**src/rtl/dmem_access_ctrl.sv**
```systemverilog
// Load/store initiator for the MEM stage: word-aligned accesses to a 32-bit data
// memory, with byte-lane extraction for sub-word loads and read-modify-write for sub-word stores.
module dmem_access_ctrl #(
  parameter int REG_WIDTH       = 32,
  parameter int DMEM_ADDR_WIDTH = 10,
  parameter int DMEM_DEPTH      = 1024
) (
  input  logic                       clk,
  input  logic                       reset_n,
  input  logic                       req_valid,
  output logic                       req_ready,
  input  logic                       req_we,
  input  logic [2:0]                 req_funct3,
  input  logic [DMEM_ADDR_WIDTH-1:0] req_addr,
  input  logic [REG_WIDTH-1:0]       req_wdata,
  output logic                       resp_valid,
  output logic [REG_WIDTH-1:0]       resp_rdata,
  output logic                       resp_err,
  output logic                       dmem_wr_en,
  output logic [DMEM_ADDR_WIDTH-1:0] dmem_addr,
  output logic [REG_WIDTH-1:0]       dmem_wr_data,
  input  logic [REG_WIDTH-1:0]       dmem_data_out
);

  typedef enum logic [2:0] {IDLE, RD, MERGE_WR, WR, RESP} state_t;

  localparam logic [31:0] MAX_ALIGNED = 32'(DMEM_DEPTH - 4);

  state_t                 state;
  logic                   we_q;
  logic [2:0]             funct3_q;
  logic [1:0]             lane_q;
  logic [REG_WIDTH-1:0]   wdata_q;

  logic [DMEM_ADDR_WIDTH-1:0] aligned_addr;
  logic                       req_err;
  logic [REG_WIDTH-1:0]       load_data;
  logic [REG_WIDTH-1:0]       merged_word;
  logic [7:0]                 lane_byte;
  logic [15:0]                lane_half;

  assign aligned_addr = {req_addr[DMEM_ADDR_WIDTH-1:2], 2'b00};

  // NOTE: every signal written in always_comb gets a default first, so no path can infer a latch.
  always_comb begin
    req_err = 1'b0;
    case (req_funct3)
      3'b000:  req_err = 1'b0;
      3'b001:  req_err = req_addr[0];
      3'b010:  req_err = |req_addr[1:0];
      3'b100:  req_err = req_we;
      3'b101:  req_err = req_we | req_addr[0];
      default: req_err = 1'b1;
    endcase
    if (32'(aligned_addr) > MAX_ALIGNED) req_err = 1'b1;
  end

  assign lane_byte = dmem_data_out[{lane_q, 3'b000} +: 8];
  assign lane_half = dmem_data_out[{lane_q[1], 4'b0000} +: 16];

  // funct3[2] selects zero extension; funct3[1:0] selects the access size.
  always_comb begin
    load_data = dmem_data_out;
    case (funct3_q)
      3'b000:  load_data = {{(REG_WIDTH-8){lane_byte[7]}}, lane_byte};
      3'b001:  load_data = {{(REG_WIDTH-16){lane_half[15]}}, lane_half};
      3'b100:  load_data = {{(REG_WIDTH-8){1'b0}}, lane_byte};
      3'b101:  load_data = {{(REG_WIDTH-16){1'b0}}, lane_half};
      default: load_data = dmem_data_out;
    endcase
  end

  // Only SB and SH take the read-modify-write path, so funct3[0] picks half vs byte.
  always_comb begin
    merged_word = dmem_data_out;
    if (funct3_q[0]) merged_word[{lane_q[1], 4'b0000} +: 16] = wdata_q[15:0];
    else             merged_word[{lane_q, 3'b000} +: 8]      = wdata_q[7:0];
  end

  // NOTE: sequential state uses non-blocking assignments so every register samples pre-edge values.
  always_ff @(posedge clk or negedge reset_n) begin
    if (!reset_n) begin
      state        <= IDLE;
      req_ready    <= 1'b1;
      resp_valid   <= 1'b0;
      resp_rdata   <= '0;
      resp_err     <= 1'b0;
      dmem_wr_en   <= 1'b0;
      dmem_addr    <= '0;
      dmem_wr_data <= '0;
      we_q         <= 1'b0;
      funct3_q     <= '0;
      lane_q       <= '0;
      wdata_q      <= '0;
    end else begin
      case (state)
        IDLE: begin
          if (req_valid && req_ready) begin
            we_q      <= req_we;
            funct3_q  <= req_funct3;
            lane_q    <= req_addr[1:0];
            wdata_q   <= req_wdata;
            req_ready <= 1'b0;
            if (req_err) begin
              state      <= RESP;
              resp_valid <= 1'b1;
              resp_err   <= 1'b1;
              resp_rdata <= '0;
            end else if (req_we && req_funct3 == 3'b010) begin
              state        <= WR;
              dmem_addr    <= aligned_addr;
              dmem_wr_en   <= 1'b1;
              dmem_wr_data <= req_wdata;
            end else begin
              state     <= RD;
              dmem_addr <= aligned_addr;
            end
          end
        end
        RD: begin
          if (we_q) begin
            state        <= MERGE_WR;
            dmem_wr_en   <= 1'b1;
            dmem_wr_data <= merged_word;
          end else begin
            state      <= RESP;
            resp_valid <= 1'b1;
            resp_err   <= 1'b0;
            resp_rdata <= load_data;
          end
        end
        MERGE_WR, WR: begin
          state      <= RESP;
          dmem_wr_en <= 1'b0;
          resp_valid <= 1'b1;
          resp_err   <= 1'b0;
          resp_rdata <= '0;
        end
        RESP: begin
          state      <= IDLE;
          resp_valid <= 1'b0;
          req_ready  <= 1'b1;
        end
        default: begin
          state      <= IDLE;
          dmem_wr_en <= 1'b0;
          resp_valid <= 1'b0;
          req_ready  <= 1'b1;
        end
      endcase
    end
  end

endmodule

```
**config.mk**
```make
export PLATFORM = ihp-sg13g2
export DESIGN_NAME = dmem_access_ctrl
export DESIGN_NICKNAME = d
export VERILOG_FILES = /design/src/rtl/dmem_access_ctrl.sv
export SDC_FILE = /design/constraint.sdc
export NUM_CORES = 1
export LEC_CHECK = 0
export BUFFER_PORTS_ARGS = -buffer_cell sg13g2_buf_2
export CORE_UTILIZATION = 54
export DETAILED_ROUTE_END_ITERATION = 10
export PLACE_DENSITY_LB_ADDON = 0.1
export SYNTH_ARGS = -nofsm -noshare
export SYNTH_HDL_FRONTEND = slang
export SYNTH_SLANG_ARGS = --single-unit
```
**constraint.sdc**
```tcl
create_clock -name clk -period 1.5 [get_ports clk]
set_input_delay 0.375 -clock clk [delete_from_list [all_inputs] [get_ports clk]]
set_output_delay 0.375 -clock clk [all_outputs]
set_load 0.05 [all_outputs]
```
==> results.toml, run 1 <==
[drt]
ant_nets = 0
avgRoutedWirePerCell_um = 31.1
metal3WireLength_um = 11300
metal2_length_um = 12400
dr.pass1.iters = 4
route.detailed.drc = 0
metal4_wirelength_um = 968
num_vias = 5079
drt_iter0_drc = 341
wl_um = 24700
avgViaCountPerCell = 6.39

[power]
power_mw = 12.6
leakagePower_nw = 452
power.ir.vdd_worst_mv = 7.20
power_density_nw_per_um2 = 1050

[clock_network]
path_clk_slew_ns = 0.04
ctsResizeCount = 0
cts_root_buffer = "buf_4"
insertion_delay_ns = 0.34
cts_sinks = 101
ctsHoldBuffers = 0
htreeDepth = 4
cts_tree = "done"
cts_setup_buffers = 0
cts_buffer_depth = 2
cts_buffers = 17

[grt]
grt_pass1_vias = 5145
track_usage = 0.113
antenna_found_initial = 0
globalRouteOverflowTotal = 0
grt_max_degree = 17
grt_pass1_wl_um = 36700

[critical_path]
critical_path_class = "reg -> reg"
max_stage_delay_ns = 0.27
cpMaxStageDelayCell = "dfrbpq_1"
critPathCaptureType = "register"
worstPathArrival_ns = 1.53
worst-endpoint-required_ns = 1.69
critical_path.max_fanout = 8
worst_setup_path_start_kind = "register"
r2r_slack_ns = 0.16
worstPathCellList = "buf_1 -> nor2b_1 -> buf_1 -> a221oi_1 -> a221oi_1"

[synthesis]
synth.top_cells.by_count = "101 x dfrbpq_1, 50 x mux2_1, 46 x a22oi_1"
yosysMostFrequentCell = "dfrbpq_1"
ys_seq_area_frac = 0.495
syn_area_per_cell_um2 = 17.3
synth_ff_type = "dfrbpq_1"
synth.distinct_cells = 30
ys_ff_latch = 101
ys_top_cells_by_area = "dfrbpq_1 50%, mux2_1 9.1%, a22oi_1 5.0%, a221oi_1 3.9%, o21ai_1 3.8%"
yosys.area.top_type = "dfrbpq_1"
syn_area_um2 = 9990
syn_inst = 577
synthDominantCellAreaShare = 0.495
synth_warnings = 1

[finish]
design_area_um2 = 12000
fillers = 862
n_antenna_cell = 0
drive_gt1_frac = 0.257
final_nets = 867
syn_to_final_growth_pct = 20.0
final_cells = 795

[place]
placed_cells = 767
place.gp.congestion = 0.545
hpwl_um = 20000
io_buffers = 156
post_dp_cell_area_um2 = 11500

[hold_path]
hp-class = "in -> reg"

[die]
rows = 35
chipHeight_um = 171
well_tap_count = 0
initial_utilization = 0.558
die_area_um2 = 29200
io_pins = 159
core_area_um2 = 17900
die_w_um = 171

[sta]
hold_ws_ns = 0.214
rsz0062_at_grt = "no"
fmaxAchievable_mhz = 747
drv_fanout = 1
setup_tns_ns = 0
min_period_ns = 1.34
slew_violations = 0
relSlewSlack = 0.882
setup_viol = 0
fin_crit_sh = 0.893
clock-skew-final_ns = 0.00600
worst_slew_pin_slew_ns = 0.295
hold_violations = 0

[status]
violations = "max-fanout violations"
status = "finished, violations left"

[flow_run]
maxCapViolations = 0
-- sequential cells by signal, summed over array words and instances (netlist names) --
signal,cells
dmem_wr_data,32
resp_valid,1
wdata_q,16
state,3
dmem_wr_en,1
dmem_addr,8
lane_q,2
funct3_q,3
req_ready,1
resp_rdata,32
we_q,1
resp_err,1
-- kinds of logic after synthesis --
| group | count (synthesis) | synth area share |
|---|---|---|
| and+or+nand+nor | 193 | 0.167 |
| DFF | 101 | 0.495 |
| other | 1 | 0.000726 |
| AOI/OAI and AO/OA | 150 | 0.162 |
| buffers and inverters | 81 | 0.0799 |
| muxes | 51 | 0.0946 |
-- cells in the final DEF, fill, tap and decap left out, drive strengths merged --
cell	count
a21oi	27
mux4	1
o21ai	42
mux2	50
dfrbpq	101
nand2	40
and2	12
nor2	40
buf	259
nand3	30
nand4	1
nor3	6
a21o	8
nor2b	22
tielo	2
inv	39
and4	1
a221oi	27
a22oi	46
nand2b	24
nor4	2
or4	1
or2	13
and3	1
-- layout make-up --
class / count / area [um^2] / area share
clock buffer: 17 / 392 / 0.0327
clock inverter: 11 / 59.9 / 0.00500
inverter: 28 / 152 / 0.0127
multi-input combinational: 394 / 4240 / 0.354
sequential: 101 / 4950 / 0.413
tie: 2 / 14.5 / 0.00121
timing repair buffer: 242 / 2180 / 0.182
-- power breakdown --
part / total [mW] / internal [mW] / switching (mW)
combinational: 5.16 / 1.89 / 3.28
clock: 1.51 / 0.828 / 0.679
sequential: 5.96 / 5.38 / 0.587
-- per-stage QoR --
step | util | setup WS, ns
after CTS | 0.669 | 0.201
final | 0.669 | 0.161
after global routing | 0.669 | 0.0553
after global placement | 0.643 | 0.0756
after floorplan | - | 0.246
after detailed placement | 0.644 | -0.0626
-- critical path: cells and delay by family, from the launching register on --
kind	cells	cell delay, ns
AND/OR/NAND/NOR	1	0.25
AO/OA/AOI/OAI	2	0.29
buffers and inverters	2	0.38
flip-flops	1	0.27
-- metal layers --
metal,global-route usage,vias to the layer above,share of wire
Metal3,0.186,185,0.46
Metal1,-,2542,-
Metal2,0.275,2349,0.50
Metal5,0,-,0.00061
Metal4,0.00125,3,0.039
-- path summary, 6_finish.rpt --
| check | start | end | cells after the start |
|---|---|---|---|
| max in group asynchronous | reset_n | dmem_addr[9] | 3 |
| min in group asynchronous | reset_n | dmem_wr_data[0] | 1 |
| worst max-delay path | funct3_q[0] | dmem_wr_data[8] | 5 |
| worst min-delay path | req_wdata[26] | dmem_wr_data[26] | 3 |
| worst min register to register | resp_err | resp_err | 2 |
| worst max register to register | funct3_q[0] | dmem_wr_data[8] | 5 |
No activity file was read; power rests on OpenSTA's default activity.
==> run 2, diff against run 1 <==
--- a/config.mk
+++ b/config.mk
@@ -5,8 +5,9 @@
 export SDC_FILE = /design/constraint.sdc
 export NUM_CORES = 1
 export LEC_CHECK = 0
+export ABC_AREA = 0
 export BUFFER_PORTS_ARGS = -buffer_cell sg13g2_buf_2
-export CORE_UTILIZATION = 54
+export CORE_UTILIZATION = 49
 export DETAILED_ROUTE_END_ITERATION = 10
 export PLACE_DENSITY_LB_ADDON = 0.1
 export SYNTH_ARGS = -nofsm -noshare
==> constraint.sdc (replaced) <==
create_clock -name clk -period 1.15 [get_ports clk]
set_input_delay 0.2875 -clock clk [delete_from_list [all_inputs] [get_ports clk]]
set_output_delay 0.2875 -clock clk [all_outputs]
set_load 0.05 [all_outputs]
==> results.toml, run 2 (synthesis gave the netlist of run 1 again) <==
[clock_network]
path_clk_slew_ns = 0.03
cts_buffers = 17
cts_sinks = 101
insertion_delay_ns = 0.31
htreeDepth = 4
cts_root_buffer = "buf_8"
ctsHoldBuffers = 0
cts_tree = "done"
cts_buffer_depth = 2

[sta]
clock-skew-final_ns = 0.0134
fin_crit_sh = 0.996
setup_viol = 0
fmaxAchievable_mhz = 873
worst_slew_pin_slew_ns = 0.207
rsz0062_at_grt = "yes"
relSlewSlack = 0.917
min_period_ns = 1.15
drv_fanout = 1
hold_ws_ns = 0.165
hold_violations = 0
setup_tns_ns = 0
slew_violations = 0
setup_slack_ns = 0.00437

[die]
initial_utilization = 0.503
die_w_um = 178
rows = 37
core_area_um2 = 19900
die_area_um2 = 31600
well_tap_count = 0
io_pins = 159
chipHeight_um = 178

[finish]
fillers = 946
final_cell_mix = "186 x buf_2, 97 x dfrbpq_1, 81 x buf_1"
final_cells = 850
n_antenna_cell = 0
syn_to_final_growth_pct = 33.3
drive_gt1_frac = 0.329
top_regs = "dmem_wr_data: 32 flops, resp_rdata: 32 flops, wdata_q: 16 flops"
final_common_cell = "buf_2"
final_nets = 922
multi_input_area_um2 = 4390
register_area_um2 = 4960

[power]
power.ir.vdd_worst_mv = 12.0
leakagePower_nw = 521
power_density_nw_per_um2 = 1380
power_mw = 18.4

[grt]
track_usage = 0.109
globalRouteOverflowTotal = 0
grt_pass1_wl_um = 38400
grt_pass1_vias = 5484
grt_max_degree = 17
antenna_found_initial = 0

[drt]
avgViaCountPerCell = 6.32
avgRoutedWirePerCell_um = 30.6
drt_iter0_drc = 385
num_vias = 5374
route.detailed.drc = 0
wl_um = 26000
ant_nets = 0
dr.pass1.iters = 4

[status]
status = "finished, violations left"
violations = "max-fanout violations"

[critical_path]
critPathCaptureType = "register"
ff2ff_path_depth = 7
worst-endpoint-required_ns = 1.33
r2r_slack_ns = 0.004
r2r_end = "resp_rdata[24]"
critical_path.max_fanout = 5
worst_setup_path_start_kind = "register"
critical_path_class = "reg -> reg"
reg2reg_from = "state[1]"
worstPathArrival_ns = 1.32

[place]
hpwl_um = 20600
place_ws_ns = -0.213
io_buffers = 156
place.gp.congestion = 0.562
placed_cells = 800

[hold_path]
hold_end = "dmem_wr_data[28]"
hold_start = "req_wdata[28]"
hold_depth = 3
hp-class = "in -> reg"

[flow_run]
maxCapViolations = 0
==> run 2: cell types whose count changed in the layout (fill, tap and decap cells not counted), moves of 4 or more <==
cell | previous run | this run
buf_16 | 0 | 19
buf_1 | 63 | 81
buf_2 | 169 | 186
a21oi_1 | 27 | 13
a21oi_2 | 0 | 14
nor2_1 | 37 | 23
nor2_2 | 3 | 17
dfrbpq_1 | 101 | 97
dfrbpq_2 | 0 | 4
==> run 2: worst max path at each step <==
stage / depth (start not counted) / slack (ns) / endpoint / startpoint
after global placement: 7 / -0.16 / dmem_wr_data[9] / req_funct3[0]
after detailed placement: 9 / -0.21 / resp_rdata[18] / req_funct3[0]
final: 7 / 0.004 / resp_rdata[24] / state[1]
after global routing: 7 / -0.1 / resp_rdata[18] / state[1]
after CTS: 7 / 0.003 / resp_rdata[18] / state[0]
after floorplan: 5 / -0.004 / dmem_wr_data[0] / req_funct3[0]
==> run 2: cell type report <==
class | count | share of cell area
Clock inverter | 11 | 0.00449
Sequential cell | 101 | 0.372
Timing Repair Buffer | 297 | 0.225
Multi-Input combinational cell | 394 | 0.329
Tie cell | 2 | 0.00109
Clock buffer | 17 | 0.0562
Inverter | 28 | 0.0117
==> run 2: layer usage <==
layer	wire (um)	global-route usage	vias up
Metal5	11	0	-
Metal4	1380	0.00186	2
Metal3	11800	0.175	247
Metal2	12800	0.267	2473
Metal1	-	-	2652
==> run 2: critical path, cell delays in order (launching register included) <==
cell and delay (ns):
dfrbpq_1 0.25, nor2_1 0.10, a221oi_1 0.17, buf_4 0.17, buf_8 0.09, buf_1 0.08
nand2b_1 0.08, nand3_1 0.08
==> run 2: repair_timing <==
item,CTS,global route
pin swaps,2,22
endpoints found under the setup margin,54,89
gates resized for setup,13,57
setup buffers,6,21
==> run 2: where the power goes <==
| group | internal [mW] | switching (mW) |
|---|---|---|
| clock | 2.11 | 1.06 |
| sequential | 7.03 | 0.726 |
| combinational | 2.92 | 4.50 |
==> run 2: stage by stage <==
stage	utilization	instance area, um^2
3_3_place_gp	0.601	11900
6_report	0.670	13300
5_1_grt	0.670	13300
3_5_place_dp	0.601	11900
4_1_cts	0.646	12800
2_1_floorplan	-	10000
==> run 3, diff against run 2 <==
--- a/config.mk
+++ b/config.mk
@@ -5,9 +5,9 @@
 export SDC_FILE = /design/constraint.sdc
 export NUM_CORES = 1
 export LEC_CHECK = 0
-export ABC_AREA = 0
+export ABC_AREA = 1
 export BUFFER_PORTS_ARGS = -buffer_cell sg13g2_buf_2
-export CORE_UTILIZATION = 49
+export CORE_UTILIZATION = 50
 export DETAILED_ROUTE_END_ITERATION = 10
 export PLACE_DENSITY_LB_ADDON = 0.1
 export SYNTH_ARGS = -nofsm -noshare
==> results.toml, run 3 <==
[status]
status = "finished, violations left"
violations = "max-fanout violations"

[synthesis]
yosysMostFrequentCell = "nand2_1"
syn_area_um2 = 10600
synth_ff_type = "dfrbpq_1"
synthDominantCellAreaShare = 0.467
synth.distinct_cells = 26
ys_ff_latch = 101
syn_inst = 764
ys_seq_area_frac = 0.467
yosys.area.top_type = "dfrbpq_1"
syn_area_per_cell_um2 = 13.9
synth.top_cells.by_count = "290 x nand2_1, 101 x dfrbpq_1, 66 x inv_1"
synth_warnings = 1
ys_top_cells_by_area = "dfrbpq_1 47%, nand2_1 20%, a21oi_1 4.2%, o21ai_1 4.1%, buf_8 3.8%"

[sta]
drv_fanout = 1
hold_violations = 0
fin_crit_sh = 0.993
clock-skew-final_ns = 0.0156
min_period_ns = 1.14
fmaxAchievable_mhz = 876
slew_violations = 0
rsz0062_at_grt = "yes"
worst_slew_pin_slew_ns = 0.206
setup_viol = 0
relSlewSlack = 0.918

[critical_path]
worst_setup_path_start_kind = "register"
worstSetupEndpoint = "dmem_wr_data[16]"
critical_path_class = "reg -> reg"
worstPathArrival_ns = 1.32
r2r_end = "dmem_wr_data[16]"
critical_path_depth = 10
worstPathCellList = "nor2_2 -> nand2_2 -> inv_4 -> nand3_1 -> nor2b_2 -> buf_8 -> inv_16 -> buf_8 -> nand2_1 -> nand2_1"
r2r_slack_ns = 0.009
reg2reg_from = "state[2]"
critical_path.max_fanout = 8
max_stage_delay_ns = 0.19
crit_family = "simple AND/OR/NAND/NOR gates"
ff2ff_path_depth = 10
crit_buf_inv = 4
critPathCaptureType = "register"
startpoint = "state[2]"
worst-endpoint-required_ns = 1.33
cpMaxStageDelayCell = "dfrbpq_2"

[drt]
num_vias = 5984
route.detailed.drc = 0
wl_um = 26900
avgRoutedWirePerCell_um = 25.8
dr.pass1.iters = 5
metal2_length_um = 14100
metal3WireLength_um = 12000
avgViaCountPerCell = 5.73
metal4_wirelength_um = 852
ant_nets = 0
drt_iter0_drc = 411

[clock_network]
cts_buffers = 17
htreeDepth = 4
cts_root_buffer = "buf_8"
insertion_delay_ns = 0.31
ctsHoldBuffers = 0
cts_tree = "done"
cts_buffer_depth = 2
path_clk_slew_ns = 0.03
cts_sinks = 101

[finish]
final_common_cell = "nand2_1"
fin_util = 0.678
top_regs = "dmem_wr_data: 32 flops, resp_rdata: 32 flops, wdata_q: 16 flops"
final_cells = 1044
n_antenna_cell = 0
final_nets = 1116
drive_gt1_frac = 0.307
final_cell_mix = "261 x nand2_1, 182 x buf_2, 97 x dfrbpq_1"
syn_to_final_growth_pct = 33.0
fillers = 1091

[flow_run]
maxCapViolations = 0

[place]
io_buffers = 156
hpwl_um = 21800
place.gp.congestion = 0.531
placed_cells = 1008

[die]
chipHeight_um = 181
rows = 38
die_w_um = 181
io_pins = 159
well_tap_count = 0
initial_utilization = 0.509
core_area_um2 = 20800
die_area_um2 = 32600

[grt]
track_usage = 0.109
grt_pass1_vias = 6115
grt_pass1_wl_um = 40800
globalRouteOverflowTotal = 0
grt_max_degree = 17
antenna_found_initial = 0

[power]
leakagePower_nw = 512
power.ir.vdd_worst_mv = 45.6
power_density_nw_per_um2 = 584
power_mw = 8.24

[hold_path]
hold_depth = 2
hp-class = "in -> reg"
hold_start = "req_addr[6]"
run 3: cell count changes after synthesis, moves of 17 or more:
| cell | before | now |
|---|---|---|
| a21oi_1 | 27 | 49 |
| nand2b_1 | 24 | 1 |
| mux2_1 | 50 | 10 |
| nor2b_1 | 22 | 5 |
| a221oi_1 | 27 | 0 |
| inv_1 | 28 | 66 |
| nand2_1 | 38 | 290 |
run 3: worst min path at each step:
stage                             to  slack (ns)
global route            dmem_addr[6]        0.12
detailed placement   dmem_wr_data[9]        0.28
CTS                     dmem_addr[6]        0.15
finish                  dmem_addr[6]        0.17
global placement    dmem_wr_data[14]        0.28
floorplan                funct3_q[2]        0.27
run 3: logic make-up after synthesis:
kind of cell           count (synthesis)  share of synthesized area
other                                  1                   0.000684
AND/OR/NAND/NOR                      405                      0.293
flip-flops                           101                      0.467
AO/OA/AOI/OAI                        128                      0.115
buffers and inverters                119                      0.108
multiplexers                          10                     0.0171
run 3: worst reg2reg max path: stages, from the launching register on:
cell and delay, ns:
dfrbpq_2 0.19, nor2_2 0.10, nand2_2 0.11, inv_4 0.05
nand3_1 0.10, nor2b_2 0.13, buf_8 0.11, inv_16 0.05
buf_8 0.07, nand2_1 0.06, nand2_1 0.05
run 3: per-stage QoR:
| step | setup TNS, ns | setup slack [ns] | hold WS [ns] | cell area, um^2 |
|---|---|---|---|---|
| 6_report | 0 | 0.00857 | 0.169 | 14100 |
| 4_1_cts | 0 | 0.00769 | 0.151 | 13600 |
| 2_1_floorplan | 0 | 0.0541 | 0.268 | 10600 |
| 3_3_place_gp | -5.92 | -0.0951 | 0.276 | 12700 |
| 5_1_grt | -2.22 | -0.0945 | 0.117 | 14100 |
| 3_5_place_dp | -8.77 | -0.147 | 0.276 | 12700 |
run 3: final cells by class:
class / count / area [um^2] / area share
sequential: 101 / 4960 / 0.351
multi-input combinational: 543 / 4700 / 0.333
timing repair buffer: 296 / 3160 / 0.224
clock buffer: 17 / 749 / 0.0531
inverter: 74 / 479 / 0.0339
clock inverter: 11 / 59.9 / 0.00424
tie: 2 / 14.5 / 0.00103
run 3: what timing repair did:
| item | CTS | global route |
|---|---|---|
| pin swaps | 2 | 18 |
| resized for setup | 1 | 90 |
| setup buffers | 1 | 7 |
| setup endpoints to repair | 23 | 76 |
run 3: metal layers:
layer / share of wire / global-route usage
Metal2: 0.52 / 0.272
Metal3: 0.44 / 0.174
Metal5: 0 / 0
Metal4: 0.032 / 0
run 3: where the power goes:
| group | switching, mW | total [mW] | internal (mW) |
|---|---|---|---|
| Clock | 1.05 | 3.16 | 2.11 |
| Sequential | 0 | 4.73 | 4.73 |
| Combinational | 0.200 | 0.349 | 0.149 |
| Total | 1.25 | 8.24 | 6.99 |
